### src/rtl/arbiter_request_queue_if.sv
// arbiter_request_queue_if
// Bundles every handshake and arbiter-facing signal of arbiter_request_queue.
//   in_valid/in_ready/in_data      : per-requestor enqueue handshake
//   request/grant_oh/update_lru    : exchange with the round-robin arbiter
//   out_valid/out_ready/out_data   : single registered output port
//   out_requestor                  : source index of the transaction in out_data
// Modport slave is the queue itself; modport master is the surrounding logic
// (requestors, arbiter and downstream consumer).
interface arbiter_request_queue_if #(
    parameter int NUM_REQUESTORS = 4,
    parameter int DATA_WIDTH     = 32
);
    localparam int IDX_W = $clog2(NUM_REQUESTORS);

    logic [NUM_REQUESTORS-1:0]            in_valid;
    logic [NUM_REQUESTORS-1:0]            in_ready;
    logic [NUM_REQUESTORS*DATA_WIDTH-1:0] in_data;
    logic [NUM_REQUESTORS-1:0]            request;
    logic [NUM_REQUESTORS-1:0]            grant_oh;
    logic                                 update_lru;
    logic                                 out_valid;
    logic                                 out_ready;
    logic [DATA_WIDTH-1:0]                out_data;
    logic [IDX_W-1:0]                     out_requestor;

    modport slave (
        input  in_valid, in_data, grant_oh, out_ready,
        output in_ready, request, update_lru, out_valid, out_data, out_requestor
    );

    modport master (
        output in_valid, in_data, grant_oh, out_ready,
        input  in_ready, request, update_lru, out_valid, out_data, out_requestor
    );
endinterface

### src/rtl/arbiter_request_queue.sv
// arbiter_request_queue
// Per-requestor FIFOs feeding a shared round-robin arbiter. The queue raises a
// request for every non-empty FIFO whenever the output register can take a new
// transaction, pops the FIFO named by the arbiter's one-hot grant in the same
// cycle, and loads the popped entry into a single registered output port.
// Ports:
//   clk      : clock, all state on the rising edge
//   reset_n  : asynchronous active-low reset, empties all FIFOs and the output
//   bus      : arbiter_request_queue_if.slave (enqueue, arbiter and output signals)
module arbiter_request_queue #(
    parameter int NUM_REQUESTORS = 4,
    parameter int DATA_WIDTH     = 32,
    parameter int FIFO_DEPTH     = 2
) (
    input  logic                   clk,
    input  logic                   reset_n,
    arbiter_request_queue_if.slave bus
);
    localparam int IDX_W = $clog2(NUM_REQUESTORS);
    localparam int PTR_W = $clog2(FIFO_DEPTH);
    localparam int CNT_W = $clog2(FIFO_DEPTH + 1);
    localparam logic [CNT_W-1:0] FULL_CNT = CNT_W'(FIFO_DEPTH);

    logic [DATA_WIDTH-1:0] mem   [NUM_REQUESTORS][FIFO_DEPTH];
    logic [PTR_W-1:0]      head  [NUM_REQUESTORS];
    logic [PTR_W-1:0]      tail  [NUM_REQUESTORS];
    logic [CNT_W-1:0]      count [NUM_REQUESTORS];

    logic                      out_valid_q;
    logic [DATA_WIDTH-1:0]     out_data_q;
    logic [IDX_W-1:0]          out_req_q;

    logic                      can_load;
    logic [NUM_REQUESTORS-1:0] in_ready;
    logic [NUM_REQUESTORS-1:0] request;
    logic [NUM_REQUESTORS-1:0] push;
    logic [NUM_REQUESTORS-1:0] pop;
    logic [IDX_W-1:0]          grant_idx;
    logic [DATA_WIDTH-1:0]     load_data;

    // in_ready looks only at the registered count, so a pop in the same cycle
    // never lets a full FIFO accept; this keeps in_ready free of the arbiter path.
    always_comb begin
        can_load  = !out_valid_q || bus.out_ready;
        in_ready  = '0;
        request   = '0;
        push      = '0;
        grant_idx = '0;
        for (int i = 0; i < NUM_REQUESTORS; i++) begin
            in_ready[i] = (count[i] != FULL_CNT);
            request[i]  = (count[i] != '0) && can_load;
            push[i]     = bus.in_valid[i] && in_ready[i];
        end
        // Masking with request drops any grant the arbiter gives to an idle bit.
        pop = bus.grant_oh & request;
        for (int i = 0; i < NUM_REQUESTORS; i++) begin
            if (pop[i]) begin
                grant_idx = IDX_W'(i);
            end
        end
        load_data = mem[grant_idx][head[grant_idx]];
    end

    assign bus.in_ready      = in_ready;
    assign bus.request       = request;
    assign bus.update_lru    = |request;
    assign bus.out_valid     = out_valid_q;
    assign bus.out_data      = out_data_q;
    assign bus.out_requestor = out_req_q;

    // Storage carries no reset; emptiness is tracked by count alone.
    always_ff @(posedge clk) begin
        for (int i = 0; i < NUM_REQUESTORS; i++) begin
            if (push[i]) begin
                mem[i][tail[i]] <= bus.in_data[i*DATA_WIDTH +: DATA_WIDTH];
            end
        end
    end

    always_ff @(posedge clk or negedge reset_n) begin
        if (!reset_n) begin
            for (int i = 0; i < NUM_REQUESTORS; i++) begin
                head[i]  <= '0;
                tail[i]  <= '0;
                count[i] <= '0;
            end
            out_valid_q <= 1'b0;
            out_data_q  <= '0;
            out_req_q   <= '0;
        end else begin
            for (int i = 0; i < NUM_REQUESTORS; i++) begin
                if (push[i]) begin
                    tail[i] <= tail[i] + 1'b1;
                end
                if (pop[i]) begin
                    head[i] <= head[i] + 1'b1;
                end
                case ({push[i], pop[i]})
                    2'b10:   count[i] <= count[i] + 1'b1;
                    2'b01:   count[i] <= count[i] - 1'b1;
                    default: count[i] <= count[i];
                endcase
            end
            // A new load wins over the accept, so back-to-back transfers keep
            // out_valid high and sustain one transaction per cycle.
            if (|pop) begin
                out_valid_q <= 1'b1;
                out_data_q  <= load_data;
                out_req_q   <= grant_idx;
            end else if (out_valid_q && bus.out_ready) begin
                out_valid_q <= 1'b0;
            end
        end
    end

    a_grant_onehot: assert property (@(posedge clk) disable iff (!reset_n)
        (|request) |-> $onehot(bus.grant_oh));
    a_grant_idle: assert property (@(posedge clk) disable iff (!reset_n)
        (request == '0) |-> (bus.grant_oh == '0));
    a_grant_masked: assert property (@(posedge clk) disable iff (!reset_n)
        (bus.grant_oh & ~request) == '0);
endmodule

### src/flat_wrapper.sv
// flat-port wrapper written by rule: the top's interface ports become plain ports
module arbiter_request_queue_flat 
#(
    parameter int NUM_REQUESTORS = 4,
    parameter int DATA_WIDTH     = 32,
    parameter int FIFO_DEPTH     = 2
)
  (clk, reset_n, bus_in_valid, bus_in_data, bus_grant_oh, bus_out_ready, bus_in_ready, bus_request, bus_update_lru, bus_out_valid, bus_out_data, bus_out_requestor);
  arbiter_request_queue_if #(.NUM_REQUESTORS(NUM_REQUESTORS), .DATA_WIDTH(DATA_WIDTH)) bus_i ();
  input  logic clk;
  input  logic reset_n;
  input wire logic [$bits(bus_i.in_valid)-1:0] bus_in_valid;
  input wire logic [$bits(bus_i.in_data)-1:0] bus_in_data;
  input wire logic [$bits(bus_i.grant_oh)-1:0] bus_grant_oh;
  input wire logic [$bits(bus_i.out_ready)-1:0] bus_out_ready;
  output wire logic [$bits(bus_i.in_ready)-1:0] bus_in_ready;
  output wire logic [$bits(bus_i.request)-1:0] bus_request;
  output wire logic [$bits(bus_i.update_lru)-1:0] bus_update_lru;
  output wire logic [$bits(bus_i.out_valid)-1:0] bus_out_valid;
  output wire logic [$bits(bus_i.out_data)-1:0] bus_out_data;
  output wire logic [$bits(bus_i.out_requestor)-1:0] bus_out_requestor;
  assign bus_i.in_valid = bus_in_valid;
  assign bus_i.in_data = bus_in_data;
  assign bus_i.grant_oh = bus_grant_oh;
  assign bus_i.out_ready = bus_out_ready;
  assign bus_in_ready = bus_i.in_ready;
  assign bus_request = bus_i.request;
  assign bus_update_lru = bus_i.update_lru;
  assign bus_out_valid = bus_i.out_valid;
  assign bus_out_data = bus_i.out_data;
  assign bus_out_requestor = bus_i.out_requestor;
  arbiter_request_queue #(.NUM_REQUESTORS(NUM_REQUESTORS), .DATA_WIDTH(DATA_WIDTH), .FIFO_DEPTH(FIFO_DEPTH)) u_core (.clk(clk), .reset_n(reset_n), .bus(bus_i));
endmodule
### config.mk
export PLATFORM = ihp-sg13g2
export DESIGN_NAME = arbiter_request_queue_flat
export DESIGN_NICKNAME = d
export VERILOG_FILES = /design/src/rtl/arbiter_request_queue_if.sv /design/src/rtl/arbiter_request_queue.sv /design/src/flat_wrapper.sv
export SDC_FILE = /design/constraint.sdc
export NUM_CORES = 1
export LEC_CHECK = 0
export BUFFER_PORTS_ARGS = -buffer_cell sg13g2_buf_4
export CAP_MARGIN = 30
export CORE_AREA = 18 18 311 314
export DETAILED_ROUTE_END_ITERATION = 8
export DIE_AREA = 0 0 329 332
export HOLD_SLACK_MARGIN = 0.15
export PLACE_DENSITY = 0.57
export SETUP_SLACK_MARGIN = 0.4
export SLEW_MARGIN = 20
export SYNTH_ARGS = -nofsm -noshare
export SYNTH_HDL_FRONTEND = slang
export SYNTH_SLANG_ARGS = --single-unit
export TNS_END_PERCENT = 10
### constraint.sdc
create_clock -name clk -period 1.45 [get_ports clk]
set_input_delay 0.0725 -clock clk [delete_from_list [all_inputs] [get_ports clk]]
set_output_delay 0.0725 -clock clk [all_outputs]
set_load 0.02 [all_outputs]
* After elaboration in Yosys (flattened, before gate mapping)
Memory sizes are Yosys's and may differ from the RTL's.
Index checks and enable logic that the tools add are counted.
** Cells by class
- Muxes and demuxes :: 31
- Add/sub/neg operators :: 16
- Order comparisons :: 10
- Equality and inequality tests :: 12
- Bitwise gates (word level) :: 7
- Reduce and logical (&&, ||, !) cells :: 26
** Operator list (count)
- 2-to-1 mux 64 bit :: 4
- 2-to-1 mux 32 bit :: 7
- demux 32 bit (select 1 bit) :: 4
- nonzero test 2 bit :: 9
- one-hot mux 2 bit (2 select lines) :: 4
- logical AND 1 bit :: 13
- >= comparator 2 bit, second input constant :: 5
- NOT 1 -> 2 bit :: 5
- 2-to-1 mux 1 bit :: 9
- adder 1 bit, second input constant :: 8
- adder 2 x 1 -> 2 bit, second input constant :: 4
- equality test 2 x 1 -> 1 bit, second input constant :: 4
- equality test 2 bit, second input constant :: 4
- < comparator 2 x 1 -> 1 bit, second input constant :: 4
- != test 2 bit, second input constant :: 4
- OR reduction 4 bit :: 2
- subtractor 2 x 1 -> 2 bit, second input constant :: 4
- bitwise AND 4 bit :: 1
- 2-to-1 mux 2 bit :: 2
- >= comparator 3 bit, second input constant :: 1
- NOT 2 -> 3 bit :: 1
- binary-select mux 1 bit (select 2 bit) :: 1
- zero test 1 bit :: 1
- logical OR 1 bit :: 1
** Storage, ports and cells
- RAM bits :: 256
- Memories kept :: 1
- Word-level logic and storage cells :: 118
- Bits of input ports :: 139
- Bits in registers :: 51
** Memory list
- u_core.mem :: words 4, bits a word 64, read ports 1, clocked after memory_dff 0, wr ports 4, line arbiter_request_queue.sv:24 : logic [DATA_WIDTH-1:0] mem [NUM_REQUESTORS][FIFO_DEPTH];

* Depth between registers and ports, before layout
Gate-level depths: netlist of run 1.
- Depth after elaboration :: 15
- Mapped depth :: 12
- Depth with buffers taken out :: 7

* Least setup slack after synthesis of run 1
Ideal clock, no wire load.
- Path kind :: register to register
- Start :: register u_core.out_valid_q, in the netlist u_core.bus.out_valid
- End :: register u_core.out_data_q[13], in the netlist u_core.bus.out_data[13]
- Slack :: -132 ps
- Stages on the path, launching flop included :: 11
- Data required time :: 1328 ps
- Arrival :: 1460 ps
- Period minus slack after synthesis :: 1582 ps
- Path buffers :: 3
- Path through :: dfrbpq_1 > nor2b_2 > nor3_1 > buf_4 > mux2_1 > a221oi_1 > buf_8 > buf_16 > mux4_1 > nand3_1 > nand2_1
** Between the ends
- Cells in the longest elaborated chain, start to end :: 15
- Elaborated cells on any way between the ends :: 20
- Classes of those cells :: 9 x mux; 3 x bitwise; 7 x reduce/logical; 1 x memory
** Ends and longest elaborated chain
- from (decl) :: line arbiter_request_queue.sv:29 : logic out_valid_q;
- from (signal assigned) :: line arbiter_request_queue.sv:87 : out_valid_q <= 1'b0;
- from (signal assigned) :: line arbiter_request_queue.sv:107 : out_valid_q <= 1'b1;
- from (signal assigned) :: line arbiter_request_queue.sv:111 : out_valid_q <= 1'b0;
- zero test 1 bit * :: line arbiter_request_queue.sv:44 : can_load = !out_valid_q || bus.out_ready;
- logical OR 1 bit * :: line arbiter_request_queue.sv:44
- logical AND 1 bit :: line arbiter_request_queue.sv:51 : request[i] = (count[i] != '0) && can_load;
- bitwise AND 4 bit * :: line arbiter_request_queue.sv:55 : pop = bus.grant_oh & request;
- 2-to-1 mux 1 bit :: line arbiter_request_queue.sv:57 : if (pop[i]) begin
- 2-to-1 mux 2 bit (2 in series) :: line arbiter_request_queue.sv:57
- NOT 2 -> 3 bit (not written as such) :: line arbiter_request_queue.sv:61 : load_data = mem[grant_idx][head[grant_idx]];
- binary-select mux 1 bit (select 2 bit) :: line arbiter_request_queue.sv:61
- 2-to-1 mux 1 bit (not written as such) (2 in series) :: line arbiter_request_queue.sv:61
- NOT 1 -> 2 bit (not written as such) :: line arbiter_request_queue.sv:61
- 2-to-1 mux 32 bit (not written as such) (3 in series) :: line arbiter_request_queue.sv:61
- to (signal assigned) :: line arbiter_request_queue.sv:108 : out_data_q <= load_data;
- to (decl) :: line arbiter_request_queue.sv:30 : logic [DATA_WIDTH-1:0] out_data_q;
Mark *: on every way between the ends. The rest lies on a longest branch, timed or not. The select of a mux whose other input is x is not followed.
A chain may end at the register's enable or synchronous reset.

* Worst setup path after layout of run 1
- Start :: register u_core.out_valid_q, in the netlist u_core.bus.out_valid
- End :: register u_core.out_data_q[10], in the netlist u_core.bus.out_data[10]
The elaborated chain is that of the path after synthesis.

==> results.yml, run 1 <==
die:
  die_w_um: 329
  initial_utilization: 0.2952
  die_y_um: 332
  dieArea_sq_um: 109200
  rows: 78
  taps: 0
  io_pins: 183
  coreArea_sq_um: 86190
global_routing:
  overflow: 0
  grt_max_degree: 9
  antenna_found_initial: 0
  grt_pass1_wl_mm: 84.42
  grt_pass1_vias: 10930
  grt.total_usage: 0.06864
detailed_routing:
  drtIter0Drc: 407
  drc: 0
  post_drt_wl_per_cell_um: 31.98
  first_pass_iters: 4
  finalWirelength_mm: 57.76
  wl_metal3_mm: 28.54
  vias: 9682
  drtAntennaViolNets: 0
  viasPerCell: 5.361
  wl_metal2_mm: 28.98
  dr_wl_metal4_um: 229
timing:
  period_share: 1.058
  worst_pin_slew_ps: 254.1
  fin_crit_ps: 1534
  finalHoldViolCount: 0
  max_freq_ghz: 0.6517
  drv_slew: 0
  skew_ps: 8.062
  drv_fanout: 0
  slew_headroom: 0.8987
  rsz0062_at_grt: "true"
  finalSetupViolations: 31
  layout_setup_ws_ps: -84.43
synth:
  synth.cell_area_sq_um: 25450
  yosys.area.top_type_share: 0.5911
  yosysSeqAreaShare: 0.5911
  ys_top_cells_by_count: "dfrbpq_1 (307), mux2_1 (304), o21ai_1 (77), a22oi_1 (56), nand2b_1 (54)"
  synthCells: 1076
  synthDistinctLibCells: 33
  synth_top_cells_by_area: "dfrbpq_1 (59%), mux2_1 (22%), o21ai_1 (2.7%)"
  synth-main-ff-cell: "dfrbpq_1"
  ys_ff_latch: 307
  ys_warn_count: 1
  synth_top_area_cell: "dfrbpq_1"
  synth_area_per_cell_sq_um: 23.65
  yosysMostFrequentCell: "dfrbpq_1"
cts:
  cts.sink_count: 307
  clkLatencyLatePin_ps: 270
  cts_buffer_depth: 3
  clkTransAtPathRegs_ps: 30
  clock-root-buffer: "buf_16"
  numCtsBuffers: 48
  cts_tree: "built"
  htree_levels: 3
status:
  violations: "setup timing"
  outcome: "complete, but fails checks"
cells_and_area:
  drive_gt1_frac: 0.2220
  final_cells: 1806
  area_growth_pct: 45.49
  fin_area_sq_um: 37020
  insertedDiodeCount: 0
  utilization: 0.4295
  nets: 1945
power:
  peakVddDrop_v: 0.01313
  cellPowerDensity_nw_per_um2: 1097
  total_power_mw: 40.61
  cellLeakagePower_nw: 3422
setup_path:
  regToRegEndpoint: "u_core.bus.out_data[10]$_DFFE_PN0P_"
  endpoint: "u_core.bus.out_data[10]$_DFFE_PN0P_"
  ff2ff_setup_slack_ps: -80
  critPathArrivalTime_ps: 1680
  worstPathMaxFanout: 8
  timing.rr.start: "u_core.bus.out_valid$_DFFE_PN0P_"
  critPathKind: "reg2reg"
  endpoint_kind: "register"
  reg2reg_depth: 10
  required_ps: 1600
  start_kind: "register"
  crit_start: "u_core.bus.out_valid$_DFFE_PN0P_"
placement:
  dp.cells: 1601
  gp_congestion: 0.5015
  placedInstanceArea_sq_um: 31040
  dp_hpwl_mm: 46.07
  numPortBuffers: 182
hold_path:
  hp-class: "in2reg"
run:
  maxCapViolations: 0
## stage by stage
step / worst slack (ps) / hold WS [ps] / TNS (ps)
final: -84.43 / 157.4 / -1690
after global routing: -183.4 / 146.3 / -4621
after CTS: -113.0 / 115.7 / -2176
after detailed placement: -193.4 / 243.3 / -3801
after global placement: -214.1 / 241.0 / -3093
after floorplan: -72.87 / 168.1 / -1670
## sequential cells by signal, summed over array words and instances (netlist names)
name,count
u_core.bus.out_requestor,2
u_core.head,4
u_core.bus.out_valid,1
u_core.tail,4
u_core.count,8
u_core.mem,256
u_core.bus.out_data,32
## repair_timing
item                                   4_1_cts  5_1_grt
pin swaps                                   37       31
gates resized for setup                     57      125
endpoints found under the hold margin      271        5
setup buffers                               15        4
setup endpoints to repair                  278      292
hold buffers                               134        2
## where the power goes
group	total (mW)	internal (mW)	switching (mW)
clock	7.56	5.01	2.54
combinational	14.0	8.54	5.46
sequential	19.1	17.4	1.61
## cell usage in the layout (no fill, tap or decap), types with 2 or more instances in the layout
| cell type | netlist | routed |
|---|---|---|
| mux4_1 | 18 | 18 |
| nor2_2 | 4 | 10 |
| dfrbpq_1 | 307 | 305 |
| dlygate4sd3_1 | 0 | 136 |
| nor3_1 | 9 | 5 |
| a22oi_1 | 56 | 56 |
| buf_4 | 3 | 198 |
| a21o_1 | 3 | 2 |
| nand2_1 | 51 | 33 |
| tiehi | 1 | 256 |
| buf_2 | 10 | 26 |
| xnor2_1 | 13 | 13 |
| nand3_1 | 23 | 23 |
| or3_1 | 2 | 2 |
| buf_16 | 2 | 72 |
| nand2b_1 | 54 | 50 |
| nand2_2 | 0 | 18 |
| nor2b_1 | 3 | 3 |
| nand2b_2 | 1 | 5 |
| dfrbpq_2 | 0 | 2 |
| xor2_1 | 7 | 7 |
| inv_1 | 28 | 28 |
| mux2_1 | 304 | 304 |
| buf_1 | 53 | 65 |
| buf_8 | 6 | 52 |
| and2_2 | 0 | 2 |
| o21ai_1 | 77 | 77 |
| or2_1 | 5 | 5 |
| a21oi_1 | 15 | 9 |
| a21oi_2 | 1 | 7 |
| nor3_2 | 2 | 6 |
| nor2_1 | 10 | 4 |
## layout make-up
cell class,count,area (sq um)
clock buffers,50,2268
repair buffers,499,8027
inverters,28,152.4
tie cells,256,1858
flip-flops and latches,307,15040
fillers,4959,49170
multi-input cells,666,9671
## routing by layer
metal   vias to the layer above  GRT usage  share of wire
Metal1                     5327          -              -
Metal5                        -          0        0.00029
Metal3                       37     0.1245           0.49
Metal4                        4          0         0.0040
Metal2                     4314     0.1520           0.50
## cells by family (layout without fill, tap and decap cells)
family          Yosys count  in the layout  share of synthesized area
compound gates          153            153                    0.05932
xor+xnor                 20             20                    0.01141
buf+inv                 102            577                    0.03551
flops                   307            307                     0.5911
mux                     322            322                     0.2437
other cells               1            256                  0.0002852
simple gates            171            171                    0.05862
## how the worst min path moves through the flow
stage                                              end        startpoint  depth (start not counted)
detailed placement         u_core.mem[2][47]$_DFFE_PP_   bus_in_data[79]                          3
global route                u_core.head[1]$_DFFE_PN0P_   bus_grant_oh[2]                          4
finish                      u_core.head[1]$_DFFE_PN0P_   bus_grant_oh[2]                          4
floorplan           u_core.bus.out_data[0]$_DFFE_PN0P_           reset_n                          0
CTS                         u_core.head[1]$_DFFE_PN0P_   bus_grant_oh[2]                          4
global placement           u_core.mem[3][47]$_DFFE_PP_  bus_in_data[111]                          3
## worst max-delay path, stage by stage (launching register included)
cell	delay [ps]
dfrbpq_2	180
nor2b_2	90
nor3_2	120
mux2_1	190
a221oi_1	190
buf_8	150
buf_8	80
buf_16	80
mux4_1	230
nand3_1	40
nand2_1	50
No activity file was read; power rests on OpenSTA's default activity.
==> inputs of run 2 (changes only) <==
--- a/config.mk
+++ b/config.mk
@@ -11,7 +11,7 @@
 export DETAILED_ROUTE_END_ITERATION = 8
 export DIE_AREA = 0 0 329 332
 export HOLD_SLACK_MARGIN = 0.15
-export PLACE_DENSITY = 0.57
+export PLACE_DENSITY = 0.61
 export SETUP_SLACK_MARGIN = 0.4
 export SLEW_MARGIN = 20
 export SYNTH_ARGS = -nofsm -noshare
==> run 2 against run 1 <==
The run still ends with setup timing unresolved. Register-to-register slack worse by 80 ps. First-iteration DRC count rose by 12%. Total power rose by 0.76%. Core utilization rose by 0.23 points. Largest power group unchanged. Clock skew down 2.3 ps. Via count up 2.1%. Critical endpoint is now u_core.bus.out_data[31]$_DFFE_PN0P_. Worst setup slack lost 79 ps. Non-clock buffer count increased by 20. Sequential power about the same.
==> results.yml, run 2 (same netlist as run 1, synthesis figures left out) <==
status:
  outcome: "complete, but fails checks"
  violations: "setup timing"
detailed_routing:
  vias: 9890
  viasPerCell: 5.416
  post_drt_wl_per_cell_um: 32.01
  wl_metal2_mm: 30.57
  wl_metal3_mm: 27.34
  drc: 0
  drtAntennaViolNets: 0
  first_pass_iters: 4
  dr_wl_metal4_um: 543
  drtIter0Drc: 456
  finalWirelength_mm: 58.45
power:
  combPwrFrac: 0.348
  cellPowerDensity_nw_per_um2: 1099
  p_sw_frac: 0.2396
  cellLeakagePower_nw: 3416
  peakVddDrop_v: 0.01973
  p_sw_mw: 9.802
  internal_power_mw: 31.11
  total_power_mw: 40.91
  clkPwrFrac: 0.186
  seq_power_share: 0.466
setup_path:
  critPathMaxStageDelay_ps: 220
  timing.rr.start: "u_core.bus.out_valid$_DFFE_PN0P_"
  critPathKind: "reg2reg"
  required_ps: 1590
  endpoint: "u_core.bus.out_data[31]$_DFFE_PN0P_"
  reg2reg_depth: 10
  worstPathMaxFanout: 6
  crit_chain: "nor2b_2 > nor3_2 > mux2_1 > a221oi_1 > buf_8 > buf_16 > buf_2 > mux2_1 > a22oi_1 > a22oi_1"
  crit_start: "u_core.bus.out_valid$_DFFE_PN0P_"
  cp_slowest_cell: "a221oi_1"
  regToRegEndpoint: "u_core.bus.out_data[31]$_DFFE_PN0P_"
  start_kind: "register"
  endpoint_kind: "register"
  critPathArrivalTime_ps: 1750
  ff2ff_setup_slack_ps: -160
placement:
  dp_hpwl_mm: 45.68
  gp_congestion: 0.4931
  numPortBuffers: 182
timing:
  period_share: 1.113
  finalHoldViolCount: 0
  worst_pin_slew_ps: 589.0
  skew_ps: 5.793
  slew_headroom: 0.7651
  rsz0062_at_grt: "true"
  fin_crit_ps: 1614
  finalSetupViolations: 29
  layout_setup_ws_ps: -163.8
  max_freq_ghz: 0.6196
  drv_fanout: 0
  tns_ps: -3567
  drv_slew: 0
cts:
  cts_buffer_depth: 3
  clkTransAtPathRegs_ps: 30
  clkLatencyLatePin_ps: 270
  cts_tree: "built"
  numCtsBuffers: 48
  htree_levels: 3
  clock-root-buffer: "buf_16"
  cts.sink_count: 307
  hold_buffers: 135
die:
  die_y_um: 332
  io_pins: 183
  rows: 78
  initial_utilization: 0.2952
  die_w_um: 329
  dieArea_sq_um: 109200
  coreArea_sq_um: 86190
  taps: 0
global_routing:
  overflow: 0
  grt_pass1_vias: 11280
  grt.total_usage: 0.06973
  grt_max_degree: 9
  grt_pass1_wl_mm: 86.08
  antenna_found_initial: 0
run:
  maxCapViolations: 0
cells_and_area:
  drive_gt1_frac: 0.2262
  largest_reg_flops: 256
  final_cell_mix: "mux2_1 (304), dfrbpq_1 (304), tiehi (256), buf_4 (201), dlygate4sd3_1 (135)"
  area_growth_pct: 46.26
  nets: 1965
  insertedDiodeCount: 0
hold_path:
  hp-class: "in2reg"
  holdPathStages: 4
## run 2: changes by cell type in the layout (fill, tap and decap cells not counted), sizes merged
cell / change
buf: +21
dlygate4sd3: -1
## run 2: how the worst min path moves through the flow
stage,endpoint,from
after floorplan,u_core.bus.out_data[0]$_DFFE_PN0P_,reset_n
final,u_core.count[2]$_DFFE_PN0P_,bus_grant_oh[2]
after global routing,u_core.count[2]$_DFFE_PN0P_,bus_grant_oh[2]
after global placement,u_core.mem[2][47]$_DFFE_PP_,bus_in_data[79]
after CTS,u_core.count[2]$_DFFE_PN0P_,bus_grant_oh[2]
after detailed placement,u_core.mem[2][47]$_DFFE_PP_,bus_in_data[79]
## run 2: stage by stage
stage	util	area [sq um]	hold WS, ps	setup WS [ps]	instances
after global placement	0.3623	31230	237.7	-216.6	1612
final	0.4318	37220	167.1	-163.8	1826
after CTS	0.4287	36940	123.7	-168.1	1815
after global routing	0.4318	37220	141.4	-244.9	1826
after floorplan	-	27340	168.1	-72.87	1331
after detailed placement	0.3623	31230	244.5	-200.5	1612
## run 2: critical path, delay by kind of cell, from the launching register on
family	cells	cell delay [ps]
simple gates	2	240
buf+inv	3	320
compound gates	3	370
flops	1	190
mux	2	370
## run 2: cell type report
type	instances	area (sq um)
Clock buffer	50	2268
Fill cell	4903	48970
Inverter	28	152.4
Multi-Input combinational cell	666	9667
Sequential cell	307	15050
Tie cell	256	1858
Timing Repair Buffer	519	8226
## run 2: power groups by stage
stage                     combinational [mW]  sequential, mW  clock, mW
after floorplan                         8.17            18.7          0
after global placement                  12.5            19.1          0
after detailed placement                12.6            19.2          0
after CTS                               14.2            19.1       7.71
after global routing                    15.4            19.4       8.03
final                                   14.2            19.0       7.63
## run 2: routing by layer
layer / GRT usage / part of all wire / vias up
Metal1: - / - / 5354
Metal2: 0.1606 / 0.52 / 4467
Metal3: 0.1214 / 0.47 / 69
Metal4: 0 / 0.0093 / 0
Metal5: 0 / 0 / -
## run 2: repair_timing
item | 4_1_cts | 5_1_grt
cloned | 0 | 0
endpoints found under the hold margin | 276 | 3
pin swaps | 37 | 26
setup endpoints to repair | 283 | 291
resized for setup | 139 | 26
setup buffers | 18 | 11
==> inputs of run 3 (changes only) <==
--- a/config.mk
+++ b/config.mk
@@ -5,13 +5,14 @@
 export SDC_FILE = /design/constraint.sdc
 export NUM_CORES = 1
 export LEC_CHECK = 0
+export ABC_AREA = 1
 export BUFFER_PORTS_ARGS = -buffer_cell sg13g2_buf_4
 export CAP_MARGIN = 30
-export CORE_AREA = 18 18 311 314
+export CORE_AREA = 18 18 321 324
 export DETAILED_ROUTE_END_ITERATION = 8
-export DIE_AREA = 0 0 329 332
+export DIE_AREA = 0 0 339 342
 export HOLD_SLACK_MARGIN = 0.15
-export PLACE_DENSITY = 0.61
+export PLACE_DENSITY = 0.6
 export SETUP_SLACK_MARGIN = 0.4
 export SLEW_MARGIN = 20
 export SYNTH_ARGS = -nofsm -noshare
==> run 3 against run 2 <==
The run still ends with setup timing unresolved. Sequential share of layout area fell by 4.5 points. Sequential power barely moved. Core utilization rose by 2.6 points. Largest cell class unchanged. Highest routed layer unchanged.
==> results.yml, run 3 <==
detailed_routing:
  drtIter0Drc: 623
  drtAntennaViolNets: 0
  drc: 0
  wl_metal2_mm: 35.79
  finalWirelength_mm: 68.24
  wl_metal3_mm: 30.69
  first_pass_iters: 5
  dr_wl_metal4_mm: 1.765
  viasPerCell: 5.365
  post_drt_wl_per_cell_um: 26.99
  vias: 13560
setup_path:
  start_kind: "register"
  critPathArrivalTime_ps: 1770
  reg2reg_depth: 18
  worstPathMaxFanout: 8
  endpoint_kind: "register"
  required_ps: 1590
  critPathKind: "reg2reg"
cells_and_area:
  area_growth_pct: 53.85
  final_cell_mix: "dfrbpq_1 (303), nand2_1 (280), o21ai_1 (276), tiehi (256), nand3_1 (227)"
  final_common_cell: "dfrbpq_1"
  largest_reg_flops: 256
  drive_gt1_frac: 0.2116
  fin_area_sq_um: 41840
  nets: 2667
  insertedDiodeCount: 0
  utilization: 0.4576
power:
  cellPowerDensity_nw_per_um2: 1089
  cellLeakagePower_nw: 3494
  peakVddDrop_v: 0.03210
cts:
  cts_tree: "built"
  numCtsBuffers: 48
  clkLatencyLatePin_ps: 270
  htree_levels: 3
  clock-root-buffer: "buf_16"
  cts.sink_count: 307
  clkTransAtPathRegs_ps: 30
  cts_buffer_depth: 3
global_routing:
  grt_pass1_vias: 14470
  grt_pass1_wl_mm: 102.2
  antenna_found_initial: 0
  grt.metal3_usage: 0.1229
  gr-max-usage-layer: "Metal2"
  overflow: 0
  grt.total_usage: 0.07524
  grt_use_metal2: 0.1801
  grt_max_degree: 9
  use_metal4: 0.004210
timing:
  rsz0062_at_grt: "true"
  layout_setup_ws_ps: -174.7
  skew_ps: 11.85
  holdWs_ps: 93.04
  worst_pin_slew_ps: 283.8
  max_freq_ghz: 0.6155
  drv_fanout: 0
  drv_slew: 0
  finalHoldViolCount: 0
  finalSetupViolations: 32
  period_share: 1.120
  fin_crit_ps: 1625
  slew_headroom: 0.8868
synth:
  synthCells: 1740
  synth-main-ff-cell: "dfrbpq_1"
  ys_ff_latch: 307
  synth_top_area_cell: "dfrbpq_1"
  synth_top_cells_by_area: "dfrbpq_1 (55%), o21ai_1 (9.2%), nand2_1 (9.0%)"
  yosysSeqAreaShare: 0.5530
  ys_warn_count: 1
  synth_area_per_cell_sq_um: 15.63
  synthDistinctLibCells: 26
  ys_top_cells_by_count: "nand2_1 (339), dfrbpq_1 (307), o21ai_1 (276), nand3_1 (227), inv_1 (169)"
  yosysMostFrequentCell: "nand2_1"
  synth.cell_area_sq_um: 27200
  yosys.area.top_type_share: 0.5530
die:
  initial_utilization: 0.2974
  io_pins: 183
  die_w_um: 339
  dieArea_sq_um: 115900
  die_y_um: 342
  rows: 80
  taps: 0
  coreArea_sq_um: 91450
placement:
  place_ws_ps: -344.7
  numPortBuffers: 182
  gp_congestion: 0.4990
  dp_hpwl_mm: 53.93
  placedInstanceArea_sq_um: 33520
status:
  outcome: "complete, but fails checks"
  violations: "setup timing"
run:
  maxCapViolations: 0
hold_path:
  hp-class: "in2reg"
  holdPathStages: 4
[run 3: worst max-delay path, stage by stage, from the launching register on]
cell	delay [ps]
dfrbpq_2	190
inv_2	30
nor2_2	50
a21oi_2	80
nand2_2	110
nand2_2	80
nand2_2	50
nand2_2	60
nand2_2	110
buf_2	110
buf_8	80
buf_16	70
buf_16	70
buf_8	70
nand2b_1	40
nand3_1	110
nand3_1	70
nand2_1	50
nor2_1	60
[run 3: timing repair]
item	4_1_cts	5_1_grt
endpoints found under the setup margin	292	286
setup buffers	8	5
endpoints found under the hold margin	277	7
pin swaps	165	179
hold buffers	134	2
gates resized for setup	301	119
[run 3: worst paths after layout]
kind / from / slack [ps] / to
hold reg to reg: u_core.head[1]$_DFFE_PN0P_ / 280 / u_core.head[1]$_DFFE_PN0P_
hold / removal: bus_grant_oh[0] / 90 / u_core.head[3]$_DFFE_PN0P_
setup reg to reg: u_core.bus.out_valid$_DFFE_PN0P_ / -170 / u_core.bus.out_data[24]$_DFFE_PN0P_
min in group asynchronous: reset_n / 390 / u_core.count[0]$_DFFE_PN0P_
setup / recovery: u_core.bus.out_valid$_DFFE_PN0P_ / -170 / u_core.bus.out_data[24]$_DFFE_PN0P_
max in group asynchronous: reset_n / 600 / u_core.bus.out_data[0]$_DFFE_PN0P_
[run 3: logic make-up after synthesis]
kind of cell	synth area share
and+or+nand+nor	0.2651
DFF	0.5530
buffers and inverters	0.07626
AOI/OAI and AO/OA	0.09427
xor gates and xnor gates	0.009073
muxes	0.002001
other	0.0002669
[run 3: metrics by stage]
step	TNS, ps	power (mW)	std cells
floorplan	-566.9	26.89	1995
global placement	-5399	32.85	2327
detailed placement	-7202	33.19	2329
CTS	-3775	44.41	2521
global route	-7507	47.96	2528
finish	-3124	45.57	2528
[run 3: power by group]
group | internal, mW | switching (mW)
sequential | 17.2 | 1.73
clock | 5.02 | 2.59
combinational | 10.7 | 8.40
[run 3: cell type report]
type	count	area, sq um
flip-flops and latches	307	15050
clock buffers	50	2268
inverters	173	992.5
tie cells	256	1858
repair buffers	605	11360
fillers	5288	49600
multi-input cells	1137	10320
[run 3: layer usage]
| layer | vias up | part of all wire |
|---|---|---|
| Metal5 | - | 0 |
| Metal2 | 6137 | 0.52 |
| Metal3 | 205 | 0.45 |
| Metal1 | 7220 | - |
| Metal4 | 0 | 0.026 |
